[config.mk]
export PLATFORM = asap7
export DESIGN_NAME = snes_ctrl_reader
export DESIGN_NICKNAME = d
export VERILOG_FILES = /design/src/rtl/snes_pkg.sv /design/src/rtl/sync_2ff.sv /design/src/rtl/snes_ctrl_reader.sv
export SDC_FILE = /design/constraint.sdc
export NUM_CORES = 1
export LEC_CHECK = 0
export ABC_AREA = 1
export BUFFER_PORTS_ARGS = -buffer_cell BUFx4_ASAP7_75t_R
export CELL_PAD_IN_SITES_DETAIL_PLACEMENT = 0
export CELL_PAD_IN_SITES_GLOBAL_PLACEMENT = 1
export CORE_ASPECT_RATIO = 0.75
export CORE_MARGIN = 0.75
export CORE_UTILIZATION = 25
export CORNER = WC
export CTS_BUF_LIST = BUFx2_ASAP7_75t_R
export DETAILED_ROUTE_END_ITERATION = 8
export PLACE_DENSITY = 0.47
export SLEW_MARGIN = 20
export SYNTH_ARGS = -nofsm -noshare
export SYNTH_HDL_FRONTEND = slang
export SYNTH_SLANG_ARGS = --single-unit
[constraint.sdc]
# times in ps, capacitances in fF
create_clock -name clk -period 390 [get_ports clk]
set_input_delay 19.5 -clock clk [delete_from_list [all_inputs] [get_ports clk]]
set_output_delay 19.5 -clock clk [all_outputs]
set_load 1 [all_outputs]
[src/rtl/snes_pkg.sv]
// ============================================================================
// snes_pkg : shared FSM states, frame sizes and button bit positions
// Rev 1.0
// ============================================================================
`default_nettype none

package snes_pkg;

    typedef enum logic [2:0] {
        IDLE   = 3'd0,
        LATCH  = 3'd1,
        SETUP  = 3'd2,
        CLK_LO = 3'd3,
        CLK_HI = 3'd4,
        DONE   = 3'd5
    } state_t;

    localparam int NUM_BITS    = 16;
    localparam int NUM_BUTTONS = 12;

    // Bit positions inside the parallel button word (1 = pressed)
    localparam int BTN_B      = 11;
    localparam int BTN_Y      = 10;
    localparam int BTN_SELECT = 9;
    localparam int BTN_START  = 8;
    localparam int BTN_UP     = 7;
    localparam int BTN_DOWN   = 6;
    localparam int BTN_LEFT   = 5;
    localparam int BTN_RIGHT  = 4;
    localparam int BTN_A      = 3;
    localparam int BTN_X      = 2;
    localparam int BTN_L      = 1;
    localparam int BTN_R      = 0;

endpackage

`default_nettype wire

[src/rtl/sync_2ff.sv]
// ============================================================================
// sync_2ff : two-flop synchronizer for a single asynchronous pin input
// Rev 1.0
// ============================================================================
`default_nettype none

module sync_2ff #(
    parameter logic RESET_VAL = 1'b1
) (
    input  logic clk,
    input  logic rst_n,
    input  logic d_i,
    output logic q_o
);

    logic meta_q;
    logic sync_q;

    always_ff @(posedge clk or negedge rst_n) begin
        if (!rst_n) begin
            meta_q <= RESET_VAL;
            sync_q <= RESET_VAL;
        end else begin
            meta_q <= d_i;
            sync_q <= meta_q;
        end
    end

    assign q_o = sync_q;

endmodule

`default_nettype wire

[src/rtl/snes_ctrl_reader.sv]
// ============================================================================
// snes_ctrl_reader : polls one SNES pad per frame and outputs a 12-bit word.
// Optional macro SNES_FRAME_CHECK_EN drops frames whose trailer bits read low.
// Rev 1.0
// ============================================================================
`default_nettype none

module snes_ctrl_reader
    import snes_pkg::*;
#(
    parameter int HALF_TICKS  = 288,
    parameter int FRAME_TICKS = 800000
) (
    input  logic                   clk,
    input  logic                   reset_n,
    input  logic                   ser_data,
    output logic                   ctrl_latch,
    output logic                   ctrl_clk,
    output logic [NUM_BUTTONS-1:0] p1data,
    output logic                   p1data_valid,
    output logic                   busy
);

    localparam int TW = (FRAME_TICKS > 1) ? $clog2(FRAME_TICKS) : 1;
    localparam int CW = (2 * HALF_TICKS > 1) ? $clog2(2 * HALF_TICKS) : 1;
    localparam int BW = $clog2(NUM_BITS);

    localparam logic [TW-1:0] c_FRAME_LAST = TW'(FRAME_TICKS - 1);
    localparam logic [CW-1:0] c_HALF_LAST  = CW'(HALF_TICKS - 1);
    localparam logic [CW-1:0] c_LATCH_LAST = CW'(2 * HALF_TICKS - 1);
    localparam logic [BW-1:0] c_BIT_LAST   = BW'(NUM_BITS - 1);

    logic                   w_ser;
    logic                   w_start;
    logic [TW-1:0]          timer_q;
    logic [TW-1:0]          timer_d;
    state_t                 state_q;
    logic [CW-1:0]          cnt_q;
    logic [BW-1:0]          bitcnt_q;
    logic [NUM_BITS-1:0]    shift_q;
    logic                   latch_q;
    logic                   clk_q;
    logic [NUM_BUTTONS-1:0] p1data_q;
    logic                   valid_q;

    sync_2ff #(
        .RESET_VAL (1'b1)
    ) u_sync_ser (
        .clk   (clk),
        .rst_n (reset_n),
        .d_i   (ser_data),
        .q_o   (w_ser)
    );

    // Free-running frame timer; it keeps counting during a transfer so the
    // poll period stays fixed regardless of how long a transfer takes.
    always_comb begin
        timer_d = (timer_q == c_FRAME_LAST) ? '0 : timer_q + 1'b1;
    end

    assign w_start = (timer_q == c_FRAME_LAST);

    always_ff @(posedge clk or negedge reset_n) begin
        if (!reset_n) begin
            timer_q <= '0;
        end else begin
            timer_q <= timer_d;
        end
    end

    always_ff @(posedge clk or negedge reset_n) begin
        if (!reset_n) begin
            state_q  <= IDLE;
            cnt_q    <= '0;
            bitcnt_q <= '0;
            shift_q  <= '0;
            latch_q  <= 1'b0;
            clk_q    <= 1'b1;
            p1data_q <= '0;
            valid_q  <= 1'b0;
        end else begin
            valid_q <= 1'b0;
            cnt_q   <= cnt_q + 1'b1;
            case (state_q)
                IDLE: begin
                    cnt_q <= '0;
                    if (w_start) begin
                        latch_q <= 1'b1;
                        state_q <= LATCH;
                    end
                end
                LATCH: begin
                    if (cnt_q == c_LATCH_LAST) begin
                        cnt_q   <= '0;
                        latch_q <= 1'b0;
                        state_q <= SETUP;
                    end
                end
                SETUP: begin
                    if (cnt_q == c_HALF_LAST) begin
                        cnt_q    <= '0;
                        shift_q  <= {shift_q[NUM_BITS-2:0], w_ser};
                        bitcnt_q <= '0;
                        clk_q    <= 1'b0;
                        state_q  <= CLK_LO;
                    end
                end
                CLK_LO: begin
                    if (cnt_q == c_HALF_LAST) begin
                        cnt_q   <= '0;
                        clk_q   <= 1'b1;
                        state_q <= CLK_HI;
                    end
                end
                CLK_HI: begin
                    if (cnt_q == c_HALF_LAST) begin
                        cnt_q <= '0;
                        if (bitcnt_q != c_BIT_LAST) begin
                            shift_q  <= {shift_q[NUM_BITS-2:0], w_ser};
                            bitcnt_q <= bitcnt_q + 1'b1;
                            clk_q    <= 1'b0;
                            state_q  <= CLK_LO;
                        end else begin
                            state_q <= DONE;
                        end
                    end
                end
                DONE: begin
                    cnt_q   <= '0;
                    state_q <= IDLE;
`ifdef SNES_FRAME_CHECK_EN
                    // A genuine pad always reports its four trailer bits high
                    if (&shift_q[NUM_BITS-NUM_BUTTONS-1:0]) begin
                        p1data_q <= ~shift_q[NUM_BITS-1 -: NUM_BUTTONS];
                        valid_q  <= 1'b1;
                    end
`else
                    p1data_q <= ~shift_q[NUM_BITS-1 -: NUM_BUTTONS];
                    valid_q  <= 1'b1;
`endif
                end
                default: begin
                    cnt_q   <= '0;
                    latch_q <= 1'b0;
                    clk_q   <= 1'b1;
                    state_q <= IDLE;
                end
            endcase
        end
    end

`ifndef SNES_FRAME_CHECK_EN
    logic w_unused_tail;
    assign w_unused_tail = ^shift_q[NUM_BITS-NUM_BUTTONS-1:0];
`endif

    assign ctrl_latch   = latch_q;
    assign ctrl_clk     = clk_q;
    assign p1data       = p1data_q;
    assign p1data_valid = valid_q;
    assign busy         = (state_q != IDLE);

endmodule

`default_nettype wire

==> results of run 1 <==
## tightest hold or removal path, stage by stage
cell and delay [ps]:
BUFx2 23, BUFx2 26, BUFx2 26, BUFx4 37
BUFx2 28
## kinds of logic after synthesis
| logic type | count (synthesis) | synth area share, % |
|---|---|---|
| other | 1 | 0.0797 |
| XOR/XNOR | 11 | 3.22 |
| AND/OR/NAND/NOR | 132 | 24.0 |
| AO/OA/AOI/OAI | 86 | 17.0 |
| flip-flops | 70 | 48.4 |
| buffers and inverters | 77 | 7.31 |
## metrics by stage
step	std cells	utilization (%)	setup WS [ps]	hold slack, ps
5_1_grt	648	32.3	-21.8	12.2
6_report	648	32.3	-9.76	26.6
3_5_place_dp	600	30.3	-2.95	38.1
3_3_place_gp	600	30.3	2.37	38.0
4_1_cts	630	31.5	-7.36	3.46
2_1_floorplan	446	-	-6.76	-23.3
## power by group through the flow
stage	sequential [mW]	combinational (mW)	clock (mW)
after floorplan	0.0959	0.00413	0
after global placement	0.0960	0.00860	0
after detailed placement	0.0960	0.00867	0
after CTS	0.0927	0.00997	0.0958
after global routing	0.0927	0.0112	0.102
final	0.0927	0.0101	0.0917
## registers in the layout (all words and copies together) (netlist names)
register	cells
timer_q	20
cnt_q	10
u_sync_ser.meta_q	1
bitcnt_q	4
u_sync_ser.q_o	1
state_q	3
shift_q	16
p1data	12
ctrl_latch	1
p1data_valid	1
ctrl_clk	1
## final timing paths
path	from	endpoint	slack, ps
hold reg to reg	u_sync_ser.q_o$_DFF_PN1_	shift_q[0]$_DFFE_PN0P_	62
hold / removal	ser_data	u_sync_ser.meta_q$_DFF_PN1_	27
max in group asynchronous	reset_n	ctrl_clk$_DFFE_PN1P_	259
setup / recovery	state_q[1]$_DFFE_PN0P_	bitcnt_q[0]$_DFFE_PN0P_	-10
min in group asynchronous	reset_n	shift_q[12]$_DFFE_PN0P_	33
setup reg to reg	state_q[1]$_DFFE_PN0P_	bitcnt_q[0]$_DFFE_PN0P_	-10
## cells in the final DEF, fill, tap and decap left out, drive strengths merged
cell	Yosys	routed
BUF	6	107
INV	71	78
DFFASRHQN	70	70
TIEHI	1	70
OAI21	51	51
NOR2	45	45
NAND2	35	35
AO21	23	23
AND2	21	21
AND3	17	17
XOR2	9	9
AOI21	6	6
OA21	5	5
NAND3	5	5
OR3	3	3
NOR3	3	3
AND4	3	3
XNOR2	2	2
AOI211	1	1
## area by class of cell
type	instances	area (sq um)	share of cell area, %
clock buffers	9	0.656	0.938
multi-input cells	229	24.6	35.1
clock inverters	7	0.598	0.855
repair buffers	98	8.41	12.0
tie cells	70	3.06	4.38
inverters	71	3.35	4.80
well taps	94	2.74	3.92
flip-flops and latches	70	26.5	37.9
## layer usage
layer / GRT usage, % / up-vias / share of wire [%]
M7: 0 / - / 0
M6: 0 / 0 / 0
M5: 1.41 / 0 / 2.2
M4: 1.82 / 20 / 4.3
M3: 8.43 / 69 / 44
M2: 12.5 / 1992 / 49
M1: - / 1448 / -
## repair_timing
item	CTS	global route
endpoints found under the hold margin	42	10
cloned	0	2
pin swaps	6	9
setup endpoints to repair	31	37
hold buffers	8	1
setup buffers	6	15
==> out/results.tsv, run 1 <==
metric	value	unit
grt_pass1_wl	1620	um
synth_area_per_cell	0.146	sq um
power.switching	0.0735	mW
ys_async_sr_fraction	100	%
status	finished with violations	
path_depth	7	
crit_path_end_kind	flop	
cellPowerDensity	2780	mW/mm^2
cts_buffers	9	
vias	3529	
holdPathStages	5	
cts.path.max_buffers	2	
p_sw_share	37.8	%
required	464	ps
grt_pass1_vias	3304	
die_y	14.3	um
tritoncts	built	
dr.first_iter.drc_count	37	
worstMarginPinSlew	117	ps
vdd_drop_max	1.13	mV
cp.arrival	474	ps
cap_violations	0	
p_int	0.120	mW
place_area	65.6	sq um
dr_wl_m3	449	um
finalCritPeriodShare	103	%
hold_viol	0	
fillers	1058	
ys.flop_type	DFFASRHQNx1	
clock-root-buffer	BUFx2	
grt_overflow_total	0	
crit_buf_inv	2	
rsz0062_at_grt	true	
totalWireLength	1010	um
violations	negative setup slack	
cpMaxStageDelayCell	DFFASRHQNx1	
nets	552	
fmax	2.50	GHz
synth_seq_cells	70	
yosysTopAreaCell	DFFASRHQNx1	
grt_max_degree	42	
final-setup-viol-count	30	
io_buffers	18	
drc	0	
yosysMostFrequentCell	DFFASRHQNx1	
clk_pin_slew	59	ps
firstDrtPassIters	3	
grt_usage	4.89	%
io_pins	19	
clkPwrFrac	47.1	%
dp_hpwl	712	um
syn_inst	377	
comb_power_share	5.2	%
dr_wl_m4	44	um
skew	11.6	ps
p_seq_share	47.7	%
rows	47	
worstSetupStartpointType	flop	
finalWorstSetupSlack	-9.76	ps
min_period	400	ps
slew_viol_final	0	
wl_per_cell	1.56	um
r2r_cells	7	
final_antenna_net_count	0	
synth_top_cells_by_count	DFFASRHQNx1 (70), INVx1 (63), OAI21x1 (51), NOR2x1 (43), NAND2x1 (29)	
p_leak	846	nW
routed_via_density	5.45	
slowest_delay	126	ps
core-area	217	sq um
crit_fanout	4	
path_cells	BUFx2 -> AND3x4 -> NAND3x2 -> NAND2x2 -> BUFx2 -> OA21x2 -> NOR2x1	
syn_area	54.9	sq um
ys_seq_area_share	48.4	%
fp.dieW	18.6	um
yosys_warnings	1	
p_total	0.194	mW
crit_top_cell	BUFx2	
relSlewSlack	63.3	%
antennaDiodeCount	0	
ys_types	31	
place.gp.congestion	0.494	
clk_latency	104	ps
fin_area	69.9	sq um
cts_sinks	70	
start_util	25.3	%
critPathTopFamily	flip-flops	
tns	-130	ps
hp-class	input pin to flop	
syn_to_final_growth	27.5	%
htree_levels	3	
wl_m2	496	um
crit_type	flop to flop	
yosys.area.top_type_share	48.4	%
dieArea	267	sq um
synthTopCellsByArea	DFFASRHQNx1 (48%), OAI21x1 (11%), NOR2x1 (6.9%)	
drive_above_1_share	32.1	%
(Power assumes the default switching activity.)
==> run 2, diff against run 1 <==
Settings changed: SETUP_SLACK_MARGIN set to 50.0.
==> run 2 against run 1 <==
The flow still finishes with violations (negative setup slack). Clock-buffer cell count stayed put. First-iteration DRC count is 24% higher. Total power hardly changed. Clock power hardly changed. Final cell count is 4.3% higher. Sequential share of layout area is 2.5 points lower. Clock skew hardly changed. Sequential power hardly changed. Die area stayed put. Critical path type unchanged. Largest cell class unchanged.
==> out/results.tsv, run 2 (synthesized netlist as in run 1, its figures left out) <==
metric	value	unit	change
grt_max_degree	36		was 42
skew	11.5	ps	was 11.6 ps
cpMaxStageDelayCell	DFFASRHQNx1		unchanged
fp.dieW	18.6	um	unchanged
io_pins	19		unchanged
place_area	65.4	sq um	was 65.6 sq um
hold_viol	0		unchanged
cellPowerDensity	2600	mW/mm^2	was 2780 mW/mm^2
required	464	ps	about the same
dieArea	267	sq um	unchanged
tns	-9.56	ps	was -130 ps
finalCritPeriodShare	101	%	was 103%
die_y	14.3	um	unchanged
nets	580		was 552
rsz0062_at_grt	true		unchanged
cp.arrival	467	ps	was 474 ps
finalWorstSetupSlack	-3.07	ps	was -9.76 ps
path_cells	BUFx3 -> INVx3 -> NOR2x2 -> INVx2 -> OAI21x1 -> OAI21x1 -> NAND2x1 -> BUFx3 -> AND3x1		was BUFx2 -> AND3x4 -> NAND3x2 -> NAND2x2 -> BUFx2 -> OA21x2 -> NOR2x1
core-area	217	sq um	unchanged
grt_overflow_total	0		unchanged
regMostFlops	timer_q		unchanged
cap_violations	0		unchanged
vdd_drop_max	1.01	mV	was 1.13 mV
dr.first_iter.drc_count	46		was 37
grt_usage	5.04	%	was 4.89%
worstSetupStartpointType	flop		unchanged
totalWireLength	1060	um	was 1010 um
cts.path.max_buffers	2		unchanged
fmax	2.54	GHz	was 2.50 GHz
layout_common_cells	BUFx2 (75), DFFASRHQNx1 (70), TIEHIx1 (70), INVx1 (54), OAI21x1 (51)		was BUFx2 (73), DFFASRHQNx1 (70), TIEHIx1 (70), INVx1 (60), OAI21x1 (51)
worstMarginPinSlew	107	ps	was 117 ps
grt_pass1_vias	3467		was 3304
tritoncts	built		unchanged
crit_type	flop to flop		unchanged
antennaDiodeCount	0		unchanged
io_buffers	18		unchanged
clk_latency	103	ps	was 104 ps
hp-class	input pin to asynchronous set/reset pin		was input pin to flop
cp-startpoint	state_q[1]$_DFFE_PN0P_		unchanged
grt_pass1_wl	1690	um	was 1620 um
final_antenna_net_count	0		unchanged
drive_above_1_share	39.2	%	was 32.1%
path_depth	9		was 7
firstDrtPassIters	2		was 3
clock-root-buffer	BUFx2		unchanged
largest_reg_flops	20		unchanged
r2r_cells	9		was 7
wl_per_cell	1.57	um	was 1.56 um
r2r_slack	-3	ps	was -10 ps
place_ws	-6.04	ps	was -2.95 ps
start_util	25.3	%	unchanged
reg2reg_from	state_q[1]$_DFFE_PN0P_		unchanged
slowest_delay	99	ps	was 126 ps
p_leak	1000	nW	was 846 nW
crit_path_end_kind	flop		unchanged
dp_hpwl	711	um	was 712 um
cts_sinks	70		unchanged
relSlewSlack	66.5	%	was 63.3%
min_period	393	ps	was 400 ps
crit_end	cnt_q[3]$_DFF_PN0_		was bitcnt_q[0]$_DFFE_PN0P_
utilization	34.6	%	was 32.3%
cts_buffers	9		unchanged
slew_viol_final	0		unchanged
violations	negative setup slack		unchanged
place.gp.congestion	0.538		was 0.494
vias	3768		was 3529
drc	0		unchanged
routed_via_density	5.57		was 5.45
r2r-end	cnt_q[3]$_DFF_PN0_		was bitcnt_q[0]$_DFFE_PN0P_
final-setup-viol-count	8		was 30
rows	47		unchanged
crit_buf_inv	4		was 2
htree_levels	3		unchanged
clk_pin_slew	63	ps	was 59 ps
critPathTopFamily	buffers and inverters		was flip-flops
layout_commonest_cell	BUFx2		unchanged
syn_to_final_growth	36.4	%	was 27.5%
status	finished with violations		unchanged
fin_area	74.8	sq um	was 69.9 sq um
crit_fanout	5		was 4
[run 2: worst min-delay path by stage]
stage	startpoint	endpoint	slack (ps)
after floorplan	reset_n	ctrl_clk$_DFFE_PN1P_	-23
after global placement	ser_data	u_sync_ser.meta_q$_DFF_PN1_	38
after detailed placement	ser_data	u_sync_ser.meta_q$_DFF_PN1_	38
after CTS	reset_n	shift_q[6]$_DFFE_PN0P_	14
after global routing	ser_data	u_sync_ser.meta_q$_DFF_PN1_	13
final	reset_n	bitcnt_q[2]$_DFFE_PN0P_	20
[run 2: per-layer routing]
layer  track usage [%]  routed length [um]  vias up
M1                   -                   -     1502
M2                12.8                 510     2148
M3                8.94                 483       94
M4                1.57                  43       24
M5                1.52                  22        0
M6                   0                   0        0
M7                   0                   0        -
[run 2: stage by stage]
step	power, mW	hold slack (ps)	cells
final	0.194	19.8	676
after global routing	0.207	12.5	676
after CTS	0.200	13.9	659
after detailed placement	0.104	38.4	595
after global placement	0.104	38.4	595
after floorplan	0.100	-23.3	446
[run 2: cell type report]
cell class	count	area [sq um]
inverter	71	3.48
multi-input combinational	229	26.0
tap	94	2.74
clock buffer	9	0.656
clock inverter	7	0.598
fill	1062	142
timing repair buffer	126	11.8
sequential	70	26.5
tie	70	3.06
[run 2: timing repair]
| action | CTS | global route |
|---|---|---|
| setup buffers | 37 | 15 |
| hold endpoints to repair | 36 | 0 |
| hold buffers | 8 | 0 |
| gates cloned | 3 | 2 |
| pin swaps | 26 | 21 |
| endpoints found under the setup margin | 61 | 61 |
[run 2: worst reg2reg max path, stage by stage, from the launching register on]
cell and delay [ps]:
DFFASRHQNx1 99, BUFx3 40, INVx3 17, NOR2x2 17
INVx2 14, OAI21x1 25, OAI21x1 31, NAND2x1 37
BUFx3 45, AND3x1 39
[run 2: report_power, final]
part           switching, mW  total, mW  internal (mW)
combinational        0.00752    0.00999        0.00162
sequential         0.0000867     0.0927         0.0924
clock                 0.0659     0.0917         0.0258
total                 0.0735      0.194          0.120
==> run 3, diff against run 2 <==
Settings changed: BUFFER_PORTS_ARGS -buffer_cell BUFx4_ASAP7_75t_R to -buffer_cell BUFx2_ASAP7_75t_R.
==> run 3 against run 2 <==
The flow still finishes with violations (negative setup slack). Clock skew is 0.80 ps higher. Critical path depth is 1 lower. Clock-buffer cell count is 1 higher. Final cell count is 0.89% lower. Combinational power is 4% higher. Global-route usage is 0.075 points higher. Clock power is 2.6% higher. Largest power group is now the clock network.
==> out/results.tsv, run 3 (synthesized netlist as in run 1, its figures left out) <==
metric	value	unit	change
path_cells	INVx2 -> AND3x4 -> INVx5 -> NAND2x2 -> BUFx6f -> NAND2x2 -> BUFx6f -> OAI21x1		was BUFx3 -> INVx3 -> NOR2x2 -> INVx2 -> OAI21x1 -> OAI21x1 -> NAND2x1 -> BUFx3 -> AND3x1
syn_to_final_growth	33.1	%	was 36.4%
clock-root-buffer	BUFx2		unchanged
vdd_drop_max	0.848	mV	was 1.01 mV
dp_hpwl	716	um	was 711 um
io_buffers	18		unchanged
grt_usage	5.11	%	was 5.04%
grt_pass1_vias	3465		was 3467
drc	0		unchanged
hp-class	input pin to flop		was input pin to asynchronous set/reset pin
final_antenna_net_count	0		unchanged
die_y	14.3	um	unchanged
fin_area	73.0	sq um	was 74.8 sq um
cts_buffers	9		unchanged
dieArea	267	sq um	unchanged
regMostFlops	timer_q		unchanged
worstSetupStartpointType	flop		unchanged
critPathTopFamily	flip-flops		was buffers and inverters
violations	negative setup slack		unchanged
cellPowerDensity	2700	mW/mm^2	was 2600 mW/mm^2
fillers	1086		was 1062
layout_commonest_cell	BUFx2		unchanged
routed_via_density	5.51		was 5.57
nets	574		was 580
crit_path_end_kind	flop		unchanged
cap_violations	0		unchanged
p_leak	924	nW	was 1000 nW
firstDrtPassIters	2		unchanged
drive_above_1_share	38.2	%	was 39.2%
utilization	33.7	%	was 34.6%
cts.path.max_buffers	2		unchanged
vias	3689		was 3768
crit_buf_inv	4		unchanged
rsz0062_at_grt	true		unchanged
place_ws	-6.27	ps	was -6.04 ps
htree_levels	3		unchanged
wl_per_cell	1.54	um	was 1.57 um
dr_wl_m3	451	um	was 483 um
cts_sinks	70		unchanged
status	finished with violations		unchanged
required	460	ps	was 464 ps
min_period	406	ps	was 393 ps
worstMarginPinSlew	97.9	ps	was 107 ps
relSlewSlack	69.4	%	was 66.5%
slowest_delay	132	ps	was 99 ps
dr.first_iter.drc_count	66		was 46
fp.dieW	18.6	um	unchanged
place_area	64.8	sq um	was 65.4 sq um
grt_pass1_wl	1730	um	was 1690 um
crit_fanout	6		was 5
grt_overflow_total	0		unchanged
hold_viol	0		unchanged
place.gp.congestion	0.539		was 0.538
slew_viol_final	0		unchanged
layout_common_cells	BUFx2 (95), DFFASRHQNx1 (70), TIEHIx1 (70), INVx1 (53), OAI21x1 (51)		was BUFx2 (75), DFFASRHQNx1 (70), TIEHIx1 (70), INVx1 (54), OAI21x1 (51)
wl_m2	511	um	was 510 um
cpMaxStageDelayCell	DFFASRHQNx1		unchanged
grt_max_degree	35		was 36
finalWorstSetupSlack	-15.9	ps	was -3.07 ps
core-area	217	sq um	unchanged
io_pins	19		unchanged
largest_reg_flops	20		unchanged
rows	47		unchanged
skew	12.3	ps	was 11.5 ps
totalWireLength	1030	um	was 1060 um
final-setup-viol-count	24		was 8
antennaDiodeCount	0		unchanged
clk_pin_slew	58	ps	was 63 ps
crit_type	flop to flop		unchanged
fmax	2.46	GHz	was 2.54 GHz
clk_latency	105	ps	was 103 ps
finalCritPeriodShare	104	%	was 101%
dr_wl_m4	44	um	was 43 um
cp.arrival	476	ps	was 467 ps
start_util	25.3	%	unchanged
tritoncts	built		unchanged
-- run 3: changes by cell type in the layout (fill, tap and decap cells not counted), sizes merged --
cell / before / now
INV: 78 / 77
BUF: 135 / 130
-- run 3: layout make-up --
class	count	area, sq um	area share, %
clock inverters	6	0.569	0.779
well taps	94	2.74	3.75
flip-flops and latches	70	26.5	36.3
repair buffers	120	10.4	14.3
multi-input cells	229	25.5	34.9
inverters	71	3.47	4.75
tie cells	70	3.06	4.19
clock buffers	10	0.729	0.998
-- run 3: tightest hold or removal path, delay by kind of cell --
kind                   cells  cell delay, ps
buffers and inverters      5             127
-- run 3: per-layer routing --
metal  vias to the layer above  part of all wire, %  track usage [%]
M2                        2093                   49             13.5
M3                          82                   44             8.61
M6                           0                    0                0
M4                          23                  4.3             1.63
M1                        1491                    -                -
M7                           -                    0                0
M5                           0                  2.5             1.58
-- run 3: repair_timing --
| item | 4_1_cts | 5_1_grt |
|---|---|---|
| endpoints found under the hold margin | 38 | 0 |
| pin swaps | 32 | 19 |
| endpoints found under the setup margin | 60 | 62 |
| cloned | 3 | 0 |
| hold buffers | 11 | 0 |
| setup buffers | 34 | 13 |
-- run 3: path summary, 6_finish.rpt --
check / start / to / slack [ps] / cells past startpoint
min in group asynchronous: reset_n / timer_q[6]$_DFF_PN0_ / 22 / 6
max in group asynchronous: reset_n / timer_q[3]$_DFF_PN0_ / 272 / 7
worst min register to register: u_sync_ser.q_o$_DFF_PN1_ / shift_q[0]$_DFFE_PN0P_ / 65 / 1
worst min-delay path: ser_data / u_sync_ser.meta_q$_DFF_PN1_ / 13 / 5
worst max register to register: state_q[2]$_DFFE_PN0P_ / shift_q[3]$_DFFE_PN0P_ / -16 / 8
worst max-delay path: state_q[2]$_DFFE_PN0P_ / shift_q[3]$_DFFE_PN0P_ / -16 / 8
-- run 3: per-stage QoR --
step | instances | setup TNS, ps | hold slack (ps) | power [mW]
finish | 670 | -206 | 13.5 | 0.197
global route | 670 | -737 | 1.76 | 0.207
CTS | 657 | -130 | 6.40 | 0.201
detailed placement | 593 | -81.8 | 26.6 | 0.104
global placement | 593 | -45.3 | 26.5 | 0.104
floorplan | 446 | -113 | -23.3 | 0.100
-- run 3: power by group --
part           internal (mW)  switching [mW]
Clock                 0.0277          0.0665
Sequential            0.0924       0.0000914
Combinational        0.00193         0.00765
